--- src/rtl/writer.sv ---
// Block writer: buffers {address, block} requests in a small FIFO and streams
// each block out as consecutive 16-bit Avalon-MM writes, most significant halfword first.
module writer #(
  parameter int unsigned NDWORDS   = 1,
  parameter int unsigned FIFODEPTH = 4
) (
  input  logic                    clk,
  input  logic                    reset,
  input  logic [31:0]             baseaddr,
  input  logic [31:0]             index,
  input  logic                    write,
  input  logic [32*NDWORDS-1:0]   data,
  output logic                    oready,
  output logic                    busy,
  output logic                    avm_m0_write,
  output logic [31:0]             avm_m0_address,
  output logic [15:0]             avm_m0_writedata,
  output logic [1:0]              avm_m0_byteenable,
  input  logic                    avm_m0_waitrequest
);

  localparam int unsigned BLOCKSZ   = 32 * NDWORDS;
  localparam int unsigned NHALF     = 2 * NDWORDS;
  localparam int unsigned BLK_BYTES = 4 * NDWORDS;
  localparam int unsigned KW        = $clog2(NHALF);
  localparam int unsigned PW        = $clog2(FIFODEPTH);
  localparam int unsigned CW        = PW + 1;

  localparam logic [0:0] IDLE = 1'b0;
  localparam logic [0:0] XFER = 1'b1;

  logic [0:0]         state_q, state_d;
  logic [KW-1:0]      k_q, k_d;
  logic               write_q, write_d;
  logic [31:0]        addr_q, addr_d;
  logic [15:0]        wdata_q, wdata_d;
  logic               oready_q, oready_d;
  logic               busy_q, busy_d;
  logic [CW-1:0]      count_q, count_d;
  logic [PW-1:0]      rd_q, rd_d;
  logic [PW-1:0]      wr_q, wr_d;

  logic [31:0]        mem_addr_q [FIFODEPTH];
  logic [BLOCKSZ-1:0] mem_data_q [FIFODEPTH];

  logic               push_c;
  logic               pop_c;
  logic               launch_c;
  logic [31:0]        blk_addr_c;
  logic [CW-1:0]      stored_c;
  logic [31:0]        head_addr_c;
  logic [BLOCKSZ-1:0] head_data_c;

  // Halfword k of a block, counted from the most significant end.
  function automatic logic [15:0] hword(input logic [BLOCKSZ-1:0] d, input logic [KW-1:0] k);
    hword = 16'(d >> (32'(BLOCKSZ - 16) - 32'(k) * 32'd16));
  endfunction

  always_comb begin
    push_c      = write & oready_q;
    blk_addr_c  = baseaddr + index * 32'(BLK_BYTES);
    pop_c       = (state_q == XFER) && !avm_m0_waitrequest && (k_q == KW'(NHALF - 1));
    count_d     = count_q + CW'(push_c) - CW'(pop_c);
    stored_c    = count_q - CW'(pop_c);
    wr_d        = wr_q + PW'(push_c);
    rd_d        = rd_q + PW'(pop_c);
    // Next block comes from the FIFO, or straight from the request being pushed now.
    head_addr_c = blk_addr_c;
    head_data_c = data;
    if (stored_c != '0) begin
      head_addr_c = mem_addr_q[rd_d];
      head_data_c = mem_data_q[rd_d];
    end
    launch_c    = ((state_q == IDLE) || pop_c) && (count_d != '0);

    state_d = state_q;
    k_d     = k_q;
    write_d = write_q;
    addr_d  = addr_q;
    wdata_d = wdata_q;
    if (launch_c) begin
      state_d = XFER;
      k_d     = '0;
      write_d = 1'b1;
      addr_d  = head_addr_c;
      wdata_d = hword(head_data_c, KW'(0));
    end else if (pop_c) begin
      state_d = IDLE;
      k_d     = '0;
      write_d = 1'b0;
    end else if ((state_q == XFER) && !avm_m0_waitrequest) begin
      k_d     = k_q + KW'(1);
      addr_d  = addr_q + 32'd2;
      wdata_d = hword(mem_data_q[rd_q], k_d);
    end

    oready_d = (count_d != CW'(FIFODEPTH));
    busy_d   = (count_d != '0) || (state_d == XFER);
  end

  // Control and output registers; synchronous active-low reset.
  always_ff @(posedge clk) begin
    if (!reset) begin
      state_q  <= IDLE;
      k_q      <= '0;
      write_q  <= 1'b0;
      addr_q   <= '0;
      wdata_q  <= '0;
      oready_q <= 1'b1;
      busy_q   <= 1'b0;
      count_q  <= '0;
      rd_q     <= '0;
      wr_q     <= '0;
    end else begin
      state_q  <= state_d;
      k_q      <= k_d;
      write_q  <= write_d;
      addr_q   <= addr_d;
      wdata_q  <= wdata_d;
      oready_q <= oready_d;
      busy_q   <= busy_d;
      count_q  <= count_d;
      rd_q     <= rd_d;
      wr_q     <= wr_d;
    end
  end

  // Request storage; validity is tracked by the pointers alone.
  always_ff @(posedge clk) begin
    if (reset && push_c) begin
      mem_addr_q[wr_q] <= blk_addr_c;
      mem_data_q[wr_q] <= data;
    end
  end

  assign oready            = oready_q;
  assign busy              = busy_q;
  assign avm_m0_write      = write_q;
  assign avm_m0_address    = addr_q;
  assign avm_m0_writedata  = wdata_q;
  assign avm_m0_byteenable = 2'b11;

endmodule

--- config.mk ---
export PLATFORM = asap7
export DESIGN_NAME = writer
export DESIGN_NICKNAME = d
export VERILOG_FILES = /design/src/rtl/writer.sv
export SDC_FILE = /design/constraint.sdc
export NUM_CORES = 1
export LEC_CHECK = 0
export BUFFER_PORTS_ARGS = -buffer_cell BUFx2_ASAP7_75t_R
export CAP_MARGIN = 0
export CORE_AREA = 3 3 26.1 26.3
export CORNER = BC
export CTS_BUF_LIST = BUFx4_ASAP7_75t_R BUFx8_ASAP7_75t_R
export CTS_CLUSTER_DIAMETER = 15
export DETAILED_ROUTE_END_ITERATION = 8
export DIE_AREA = 0 0 29.1 29.3
export HOLD_SLACK_MARGIN = 3.0
export MAX_ROUTING_LAYER = M5
export PLACE_DENSITY = 0.77
export SLEW_MARGIN = 20
export SYNTH_ARGS = -nofsm -noshare
export SYNTH_HDL_FRONTEND = slang
export SYNTH_SLANG_ARGS = --single-unit
--- constraint.sdc ---
# times in ps, capacitances in fF
create_clock -name clk -period 750 [get_ports clk]
set_clock_uncertainty 10 [all_clocks]
set_input_delay 75 -clock clk [delete_from_list [all_inputs] [get_ports clk]]
set_output_delay 75 -clock clk [all_outputs]
set_load 2 [all_outputs]
==> impl_metrics.ini, run 1 <==
[floorplan]
num_io_pins = 153
core_um2 = 529.2
initial_core_util = 0.4765
dieArea_um2 = 852.6
die_w_um = 29.10
die_h_um = 29.30
num_rows = 85

[critical_path]
cp-startpoint = rd_q[0]
max_stage_delay_ps = 87
worst_setup_path_end_kind = register
critPathArrivalTime_ps = 491
reg2reg_to = avm_m0_address[19]
required_ps = 791
worst-setup-path-type = reg2reg
crit_fanout = 59
slowest_stage = XNOR2x2
r2r_cells = 8
crit_buf_inv = 2
r2r_slack_ps = 300
crit_family = buffers and inverters
crit_path_start_kind = register
path_cells = INVx1 -> XNOR2x2 -> BUFx6f -> AND2x2 -> OR3x1 -> OA211x2 -> AOI22x1 -> AND4x1
r2r_start = rd_q[0]

[timing]
hold_viol_final = 0
setup_viol = 0
relSlewSlack = 0.2578
max_freq_mhz = 2223
rsz0062_at_grt = false
tightestPinTransition_ps = 237.5
tns_ps = 0
hold-worst-slack_ps = 18.62
drv_slew = 0
period_minus_slack_ps = 449.9
post-route-period-util = 0.5999

[hold_path]
holdPathStages = 2
min_to = mem_data_q[0][15]
holdCritStartpoint = data[15]
hold_class = in2reg

[drt]
drc = 0
routed_via_density = 7.919
routed_wl_um = 5823
first_pass_iters = 4
drtIter0Drc = 367
final_antenna_net_count = 0
routedWlPerCell_um = 2.552
vias = 18070

[synth]
synth_cell_types = 40
syn_area_um2 = 252.2
synth-async-reset-ratio = 0
ys_ff_latch = 315
syn_avg_cell_area_um2 = 0.1246
yosysWarnings = 1
synth_area_leader_cell = DFFHQNx1
synthTopCellsByArea = DFFHQNx1 36%, OA211x2 8.6%, AO21x1 7.9%, NAND2x1 7.1%, OA21x2 5.5%
ys_seq_area_frac = 0.3643
yosysMostFrequentCell = DFFHQNx1
synth_common_cells = 315 x DFFHQNx1, 227 x AO21x1, 206 x NAND2x1
yosysTopAreaCellShare = 0.3643
syn_inst = 2023
synthFlopType = DFFHQNx1

[final_layout]
drive_gt1_frac = 0.3991
final_util = 0.5092
final_cell_area_um2 = 269.5
nets = 2191
area.sequential_um2 = 91.87
n_fill_cell = 2639
diodes = 0
area_delta_synth_final_pct = 6.869
multi_input_area_um2 = 142.4

[global_route]
grt_pass1_vias = 16160
grt_max_degree = 67
grt_pass1_wl_um = 8785
grt_use_total = 0.1019
grt_overflow = 0

[place]
dp_hpwl_um = 3987
placed_area_um2 = 259.2
io_buffers = 148
place.gp.congestion = 0.6114

[power]
vdd_drop_max_uv = 2964
seq_power_share = 0.406
intPower_mw = 2.294
p_leak_nw = 175.8
switching_power_mw = 1.070
power_mw = 3.364
p_per_area_mw_per_mm2 = 12480
p_comb_frac = 0.434
pwr-share-clk = 0.160
swShare = 0.3181

[status]
status = finished clean

[clock_tree]
clk_latency_ps = 64
cts.htree.levels = 2
clk_path_buf_depth = 3
clock-sinks = 315
holdBufCountCts = 0
clkTransAtPathRegs_ps = 12
cts_tree = built
cts_buffers = 37
root_buffer = BUFx8
cts_resized = 0
postCtsSetupRepairBufs = 0

[flow_run]
maxCapViolations = 0
[how the worst max path moves through the flow]
stage                                    end  cells past startpoint
after global routing      avm_m0_address[19]                      8
after CTS                 avm_m0_address[19]                      8
after detailed placement  avm_m0_address[19]                      8
final                     avm_m0_address[19]                      8
after global placement     mem_data_q[0][15]                      7
after floorplan           avm_m0_address[13]                     12
[power groups by stage]
stage	clock, mW	combinational, mW	sequential, mW
2_1_floorplan	0	1.27	1.37
3_3_place_gp	0	1.43	1.38
3_5_place_dp	0	1.45	1.39
4_1_cts	0.540	1.46	1.37
5_1_grt	0.558	1.52	1.38
6_report	0.538	1.46	1.37
[final cells by class]
| cell class | count | share of cell area |
|---|---|---|
| Sequential cell | 315 | 0.3409 |
| Tap cell | 170 | 0.01840 |
| Tie cell | 2 | 0.0003246 |
| Timing Repair Buffer | 162 | 0.04653 |
| Clock inverter | 5 | 0.002326 |
| Multi-Input combinational cell | 1388 | 0.5283 |
| Clock buffer | 57 | 0.03349 |
| Inverter | 183 | 0.02970 |
[state kept, by name, summed over array words and instances (netlist names)]
| signal | count |
|---|---|
| avm_m0_write | 1 |
| oready | 1 |
| mem_addr_q | 128 |
| state_q | 1 |
| wr_q | 2 |
| avm_m0_writedata | 16 |
| k_q | 1 |
| rd_q | 2 |
| mem_data_q | 128 |
| avm_m0_address | 32 |
| count_q | 3 |
[layer usage]
layer,vias to the layer above,global-route usage,wire (um),part of all wire
M1,7031,-,-,-
M2,9854,0.1888,2350,0.40
M3,1061,0.1488,2604,0.45
M4,125,0.02811,715,0.12
M5,0,0.01541,153,0.026
M6,0,-,0,0
M7,-,-,0,0
[cells by family after synthesis]
kind of cell / count (synthesis) / synth area share
flops: 315 / 0.3643
xor+xnor: 79 / 0.05042
simple gates: 645 / 0.2289
other cells: 1 / 0.0001735
fa+ha+maj: 25 / 0.01359
compound gates: 639 / 0.2715
buf+inv: 319 / 0.07112
[stage by stage]
| stage | instances | setup slack, ps |
|---|---|---|
| global placement | 2218 | 310.6 |
| global route | 2282 | 293.4 |
| CTS | 2280 | 306.8 |
| floorplan | 2024 | 402.6 |
| detailed placement | 2218 | 308.1 |
| finish | 2282 | 300.1 |
[worst reg2reg max path: cells and delay by family (launching register included)]
family                 cells  stage delay [ps]
buffers and inverters      2              139
AND/OR/NAND/NOR            3               90
AO/OA/AOI/OAI              2               38
flip-flops                 1               73
XOR/XNOR                   1               88
[placed cells by master, fill, tap and decap left out, types with 2 or more instances in the layout]
cell	n
OR2x2	21
TIEHIx1	2
OR4x2	3
NAND2x1	206
OA31x2	8
AOI21x1	34
MAJx2	23
AO32x1	7
OA21x2	136
AO221x1	8
BUFx4	13
NAND3x1	2
XNOR2x1	3
OA211x2	186
BUFx2	148
AO31x2	9
AOI211x1	3
BUFx16f	2
OR4x1	12
NOR3x1	5
NOR2x1	82
OR3x1	90
XOR2x2	41
INVx2	2
OAI21x1	13
AND2x2	149
FAx1	2
OR5x1	5
AO21x1	227
BUFx8	44
AND3x1	47
AND4x1	20
AO22x1	3
INVx1	183
BUFx3	11
DFFHQNx1	314
XNOR2x2	35
No activity file was read; power rests on OpenSTA's default activity.
==> run 2, diff against run 1 <==
--- a/config.mk
+++ b/config.mk
@@ -15,7 +15,7 @@
 export DIE_AREA = 0 0 29.1 29.3
 export HOLD_SLACK_MARGIN = 3.0
 export MAX_ROUTING_LAYER = M5
-export PLACE_DENSITY = 0.77
+export PLACE_DENSITY = 0.8
 export SLEW_MARGIN = 20
 export SYNTH_ARGS = -nofsm -noshare
 export SYNTH_HDL_FRONTEND = slang
==> constraint.sdc (replaced) <==
# times in ps, capacitances in fF
create_clock -name clk -period 400 [get_ports clk]
set_clock_uncertainty 10 [all_clocks]
set_input_delay 40 -clock clk [delete_from_list [all_inputs] [get_ports clk]]
set_output_delay 40 -clock clk [all_outputs]
set_load 2 [all_outputs]
==> run 2 against run 1 <==
Net effect: non-clock buffer count up 95; setup slack worse by 270 ps; final area up 2.7%; wire length increased by 4.1%; highest routed layer unchanged; first-iteration DRC count is 42% higher; critical endpoint is now avm_m0_writedata[9]; worst hold slack got worse by 13 ps; largest cell class unchanged; via count increased by 4.3%; final cell count increased by 4.3%; power rose by 89%; clock power rose by 91%; critical path type unchanged.
==> impl_metrics.ini, run 2 (synthesized netlist as in run 1, its figures left out) <==
[status]
status = finished clean

[critical_path]
crit_family = compound AO/OA/AOI/OAI gates
worst_setup_path_end_kind = register
required_ps = 449
r2r_start = k_q
r2r_cells = 11
r2r_slack_ps = 33
max_stage_delay_ps = 49
worst-setup-path-type = reg2reg
crit_fanout = 28
crit_buf_inv = 1
critPathArrivalTime_ps = 416
slowest_stage = DFFHQNx1
path_cells = OR3x1 -> AO21x1 -> AOI21x1 -> FAx1 -> XNOR2x2 -> XNOR2x2 -> OR3x1 -> OA21x2 -> BUFx6f -> OA211x2 -> OA21x2
reg2reg_to = avm_m0_writedata[9]
crit_path_start_kind = register

[power]
vdd_drop_max_uv = 6095
swShare = 0.3188
p_per_area_mw_per_mm2 = 22960
pwr-share-clk = 0.161
seq_power_share = 0.404
power_mw = 6.354
p_leak_nw = 180.9
switching_power_mw = 2.025
p_comb_frac = 0.435
intPower_mw = 4.328

[timing]
final.setup.worst_slack_ps = 32.63
rsz0062_at_grt = false
post-route-period-util = 0.9184
setup_viol = 0
tns_ps = 0
tightestPinTransition_ps = 168.3
period_minus_slack_ps = 367.4
relSlewSlack = 0.4742
max_freq_mhz = 2722
hold_viol_final = 0
drv_slew = 0

[global_route]
grt_max_degree = 65
grt_pass1_wl_um = 9180
grt_util_m4 = 0.02535
m2_usage = 0.2016
grtUsagem3 = 0.1537
grt_pass1_vias = 16720
grt_overflow = 0
busiest_layer = M2
grt_use_total = 0.1060

[place]
place.gp.congestion = 0.6513
placed_area_um2 = 261.6
dp_hpwl_um = 4276
place_ws_ps = 35.10
io_buffers = 148

[final_layout]
diodes = 0
drive_gt1_frac = 0.4258
final_cell_mix = 314 x DFFHQNx1, 227 x AO21x1, 224 x BUFx2
final_cell_area_um2 = 276.8
final_util = 0.5230
n_fill_cell = 2579
nets = 2286
layout_commonest_cell = DFFHQNx1
area_delta_synth_final_pct = 9.766

[clock_tree]
cts_tree = built
clkTransAtPathRegs_ps = 12
clk_latency_ps = 64
cts_buffers = 37
clock-sinks = 315
cts_resized = 0
root_buffer = BUFx8
clk_path_buf_depth = 3
cts.htree.levels = 2

[hold_path]
hold_class = in2reg
min_to = mem_data_q[1][25]
holdPathStages = 4
holdCritStartpoint = data[25]

[flow_run]
maxCapViolations = 0

[drt]
drc = 0
routed_via_density = 7.921
dr_wl_m3_um = 2694
final_antenna_net_count = 0
drtIter0Drc = 521
wl_m4_um = 785
wl_m2_um = 2430
vias = 18850
routedWlPerCell_um = 2.548
first_pass_iters = 4
routed_wl_um = 6064

[floorplan]
dieArea_um2 = 852.6
die_w_um = 29.10
core_um2 = 529.2
die_h_um = 29.30
num_io_pins = 153
num_rows = 85
initial_core_util = 0.4765
run 2: layout make-up:
cell class | instances | area (um2) | share of cell area
Tap cell | 170 | 4.957 | 0.01791
Inverter | 183 | 8.004 | 0.02892
Sequential cell | 315 | 91.87 | 0.3319
Timing Repair Buffer | 257 | 19.80 | 0.07153
Tie cell | 2 | 0.08748 | 0.0003161
Clock inverter | 9 | 0.6269 | 0.002265
Clock buffer | 56 | 9.069 | 0.03276
Multi-Input combinational cell | 1388 | 142.4 | 0.5144
run 2: power by group through the flow:
stage	Sequential [mW]	Clock, mW	Combinational [mW]
5_1_grt	2.59	1.06	2.88
2_1_floorplan	2.57	0	2.38
3_3_place_gp	2.60	0	2.69
6_report	2.57	1.03	2.76
3_5_place_dp	2.61	0	2.72
4_1_cts	2.57	1.03	2.75
run 2: worst max path at each step:
stage	start	end	slack [ps]	cells past startpoint
floorplan	k_q	avm_m0_address[13]	78	12
global placement	avm_m0_waitrequest	avm_m0_address[8]	42	12
detailed placement	avm_m0_waitrequest	avm_m0_writedata[3]	35	12
CTS	k_q	avm_m0_writedata[3]	43	11
global route	k_q	avm_m0_writedata[9]	25	11
finish	k_q	avm_m0_writedata[9]	33	11
run 2: tightest hold or removal path, cell delays in order:
cell    delay (ps)
BUFx2           11
BUFx2           15
AND3x1          12
AO21x1          12
run 2: timing repair:
item,4_1_cts,5_1_grt
hold buffers,76,0
setup buffers,0,0
endpoints found under the hold margin,136,0
run 2: through the flow:
stage	hold WS, ps	std cells
floorplan	24.64	2024
global placement	25.42	2239
detailed placement	25.85	2239
CTS	3.020	2380
global route	3.069	2380
finish	5.867	2380
run 2: routing by layer:
layer,share of wire,vias up
M1,-,7222
M2,0.40,10230
M3,0.44,1263
M4,0.13,138
M5,0.025,0
M6,0,0
M7,0,-
==> run 3, diff against run 2 <==
--- a/config.mk
+++ b/config.mk
@@ -6,7 +6,6 @@
 export NUM_CORES = 1
 export LEC_CHECK = 0
 export BUFFER_PORTS_ARGS = -buffer_cell BUFx2_ASAP7_75t_R
-export CAP_MARGIN = 0
 export CORE_AREA = 3 3 26.1 26.3
 export CORNER = BC
 export CTS_BUF_LIST = BUFx4_ASAP7_75t_R BUFx8_ASAP7_75t_R
@@ -15,7 +14,7 @@
 export DIE_AREA = 0 0 29.1 29.3
 export HOLD_SLACK_MARGIN = 3.0
 export MAX_ROUTING_LAYER = M5
-export PLACE_DENSITY = 0.8
+export PLACE_DENSITY = 0.77
 export SLEW_MARGIN = 20
 export SYNTH_ARGS = -nofsm -noshare
 export SYNTH_HDL_FRONTEND = slang
==> constraint.sdc (replaced) <==
# times in ps, capacitances in fF
create_clock -name clk -period 430 [get_ports clk]
set_clock_uncertainty 10 [all_clocks]
set_input_delay 43 -clock clk [delete_from_list [all_inputs] [get_ports clk]]
set_output_delay 43 -clock clk [all_outputs]
set_load 2 [all_outputs]
==> run 3 against run 2 <==
Net effect: final area about the same; clock power decreased by 5%; final cell count down 0.21%; non-clock buffer count decreased by 5; die area unchanged; power down 6.7%; global-route usage about the same; count of clock-buffer cells in the layout grew 4; register-to-register slack gained 36 ps; sequential power shrank 7%.
==> impl_metrics.ini, run 3 (synthesized netlist as in run 1, its figures left out) <==
[timing]
setup_viol = 0
rsz0062_at_grt = false
tns_ps = 0
hold_viol_final = 0
max_freq_mhz = 2766
tightestPinTransition_ps = 196.6
final.setup.worst_slack_ps = 68.41
hold-worst-slack_ps = 7.624
period_minus_slack_ps = 361.6
relSlewSlack = 0.3856
drv_slew = 0
post-route-period-util = 0.8409

[drt]
routed_via_density = 7.872
drtIter0Drc = 547
routedWlPerCell_um = 2.548
final_antenna_net_count = 0
vias = 18700
drc = 0
routed_wl_um = 6051
first_pass_iters = 4

[floorplan]
initial_core_util = 0.4765
num_io_pins = 153
num_rows = 85
die_h_um = 29.30
die_w_um = 29.10
core_um2 = 529.2
dieArea_um2 = 852.6

[clock_tree]
cts.htree.levels = 2
clk_path_buf_depth = 3
clkTransAtPathRegs_ps = 12
cts_buffers = 37
clock-sinks = 315
root_buffer = BUFx8
clk_latency_ps = 63
cts_tree = built

[critical_path]
r2r_cells = 11
crit_family = compound AO/OA/AOI/OAI gates
worst_setup_path_end_kind = register
max_stage_delay_ps = 49
reg2reg_to = avm_m0_address[5]
required_ps = 479
crit_fanout = 26
path_cells = OR3x1 -> AO21x1 -> AOI21x1 -> FAx1 -> XNOR2x2 -> XNOR2x2 -> OR3x1 -> OA21x2 -> BUFx3 -> OA211x2 -> OA21x2
crit_buf_inv = 1
r2r_start = k_q
worst-setup-path-type = reg2reg
critPathArrivalTime_ps = 411
r2r_slack_ps = 68
slowest_stage = DFFHQNx1
crit_path_start_kind = register
cp-startpoint = k_q

[global_route]
grt_util_m4 = 0.02446
grt_pass1_vias = 16700
grt_max_degree = 65
grt_pass1_wl_um = 9127
grtUsagem3 = 0.1544
grt_overflow = 0
busiest_layer = M2
grt_use_total = 0.1061
m2_usage = 0.2014

[final_layout]
layout_commonest_cell = DFFHQNx1
area.sequential_um2 = 91.87
final_cell_area_um2 = 276.7
multi_input_area_um2 = 142.4
area_delta_synth_final_pct = 9.714
nets = 2281
drive_gt1_frac = 0.4245
final_cell_mix = 314 x DFFHQNx1, 227 x AO21x1, 217 x BUFx2
final_util = 0.5228
diodes = 0
n_fill_cell = 2601
final_cells = 2375

[hold_path]
holdPathStages = 4
holdCritStartpoint = data[22]
hold_class = in2reg
min_to = mem_data_q[1][22]

[power]
p_leak_nw = 180.6
vdd_drop_max_uv = 5820
power_mw = 5.927
p_per_area_mw_per_mm2 = 21420

[place]
dp_hpwl_um = 4251
io_buffers = 148
placed_cells = 2241
place.gp.congestion = 0.6358
place_ws_ps = 60.79
placed_area_um2 = 261.4

[status]
status = finished clean

[flow_run]
maxCapViolations = 0
==> run 3: what timing repair did <==
action | 4_1_cts | 5_1_grt
resized for setup | 0 | 0
endpoints found under the hold margin | 136 | 0
setup buffers | 0 | 0
hold buffers | 69 | 0
==> run 3: final cells by class <==
cell class | instances | area share
Tap cell | 170 | 0.01792
Multi-Input combinational cell | 1388 | 0.5146
Sequential cell | 315 | 0.3321
Inverter | 183 | 0.02893
Clock inverter | 5 | 0.002319
Tie cell | 2 | 0.0003162
Clock buffer | 60 | 0.03452
Timing Repair Buffer | 252 | 0.06930
==> run 3: worst max-delay path by stage <==
stage / to / slack (ps) / cells after the start
floorplan: avm_m0_address[13] / 108 / 12
global placement: avm_m0_address[5] / 63 / 12
detailed placement: avm_m0_address[5] / 61 / 12
CTS: avm_m0_writedata[11] / 73 / 11
global route: avm_m0_writedata[11] / 61 / 11
finish: avm_m0_address[5] / 68 / 11
==> run 3: report_power, final <==
group | switching, mW | internal (mW) | total [mW]
Combinational | 1.14 | 1.42 | 2.57
Sequential | 0.332 | 2.05 | 2.39
Clock | 0.406 | 0.569 | 0.974
==> run 3: per-layer routing <==
metal / share of wire / wire length, um / up-vias
M6: 0 / 0 / 0
M5: 0.027 / 163 / 0
M3: 0.44 / 2684 / 1154
M2: 0.41 / 2500 / 10180
M1: - / - / 7212
M4: 0.12 / 702 / 153
M7: 0 / 0 / -
==> run 3: worst register-to-register path, stage delays in order, from the launching register on <==
cell      delay, ps
DFFHQNx1         49
OR3x1            36
AO21x1           28
AOI21x1          13
FAx1             17
XNOR2x2          25
XNOR2x2          27
OR3x1            25
OA21x2           39
BUFx3            42
OA211x2          32
OA21x2           17
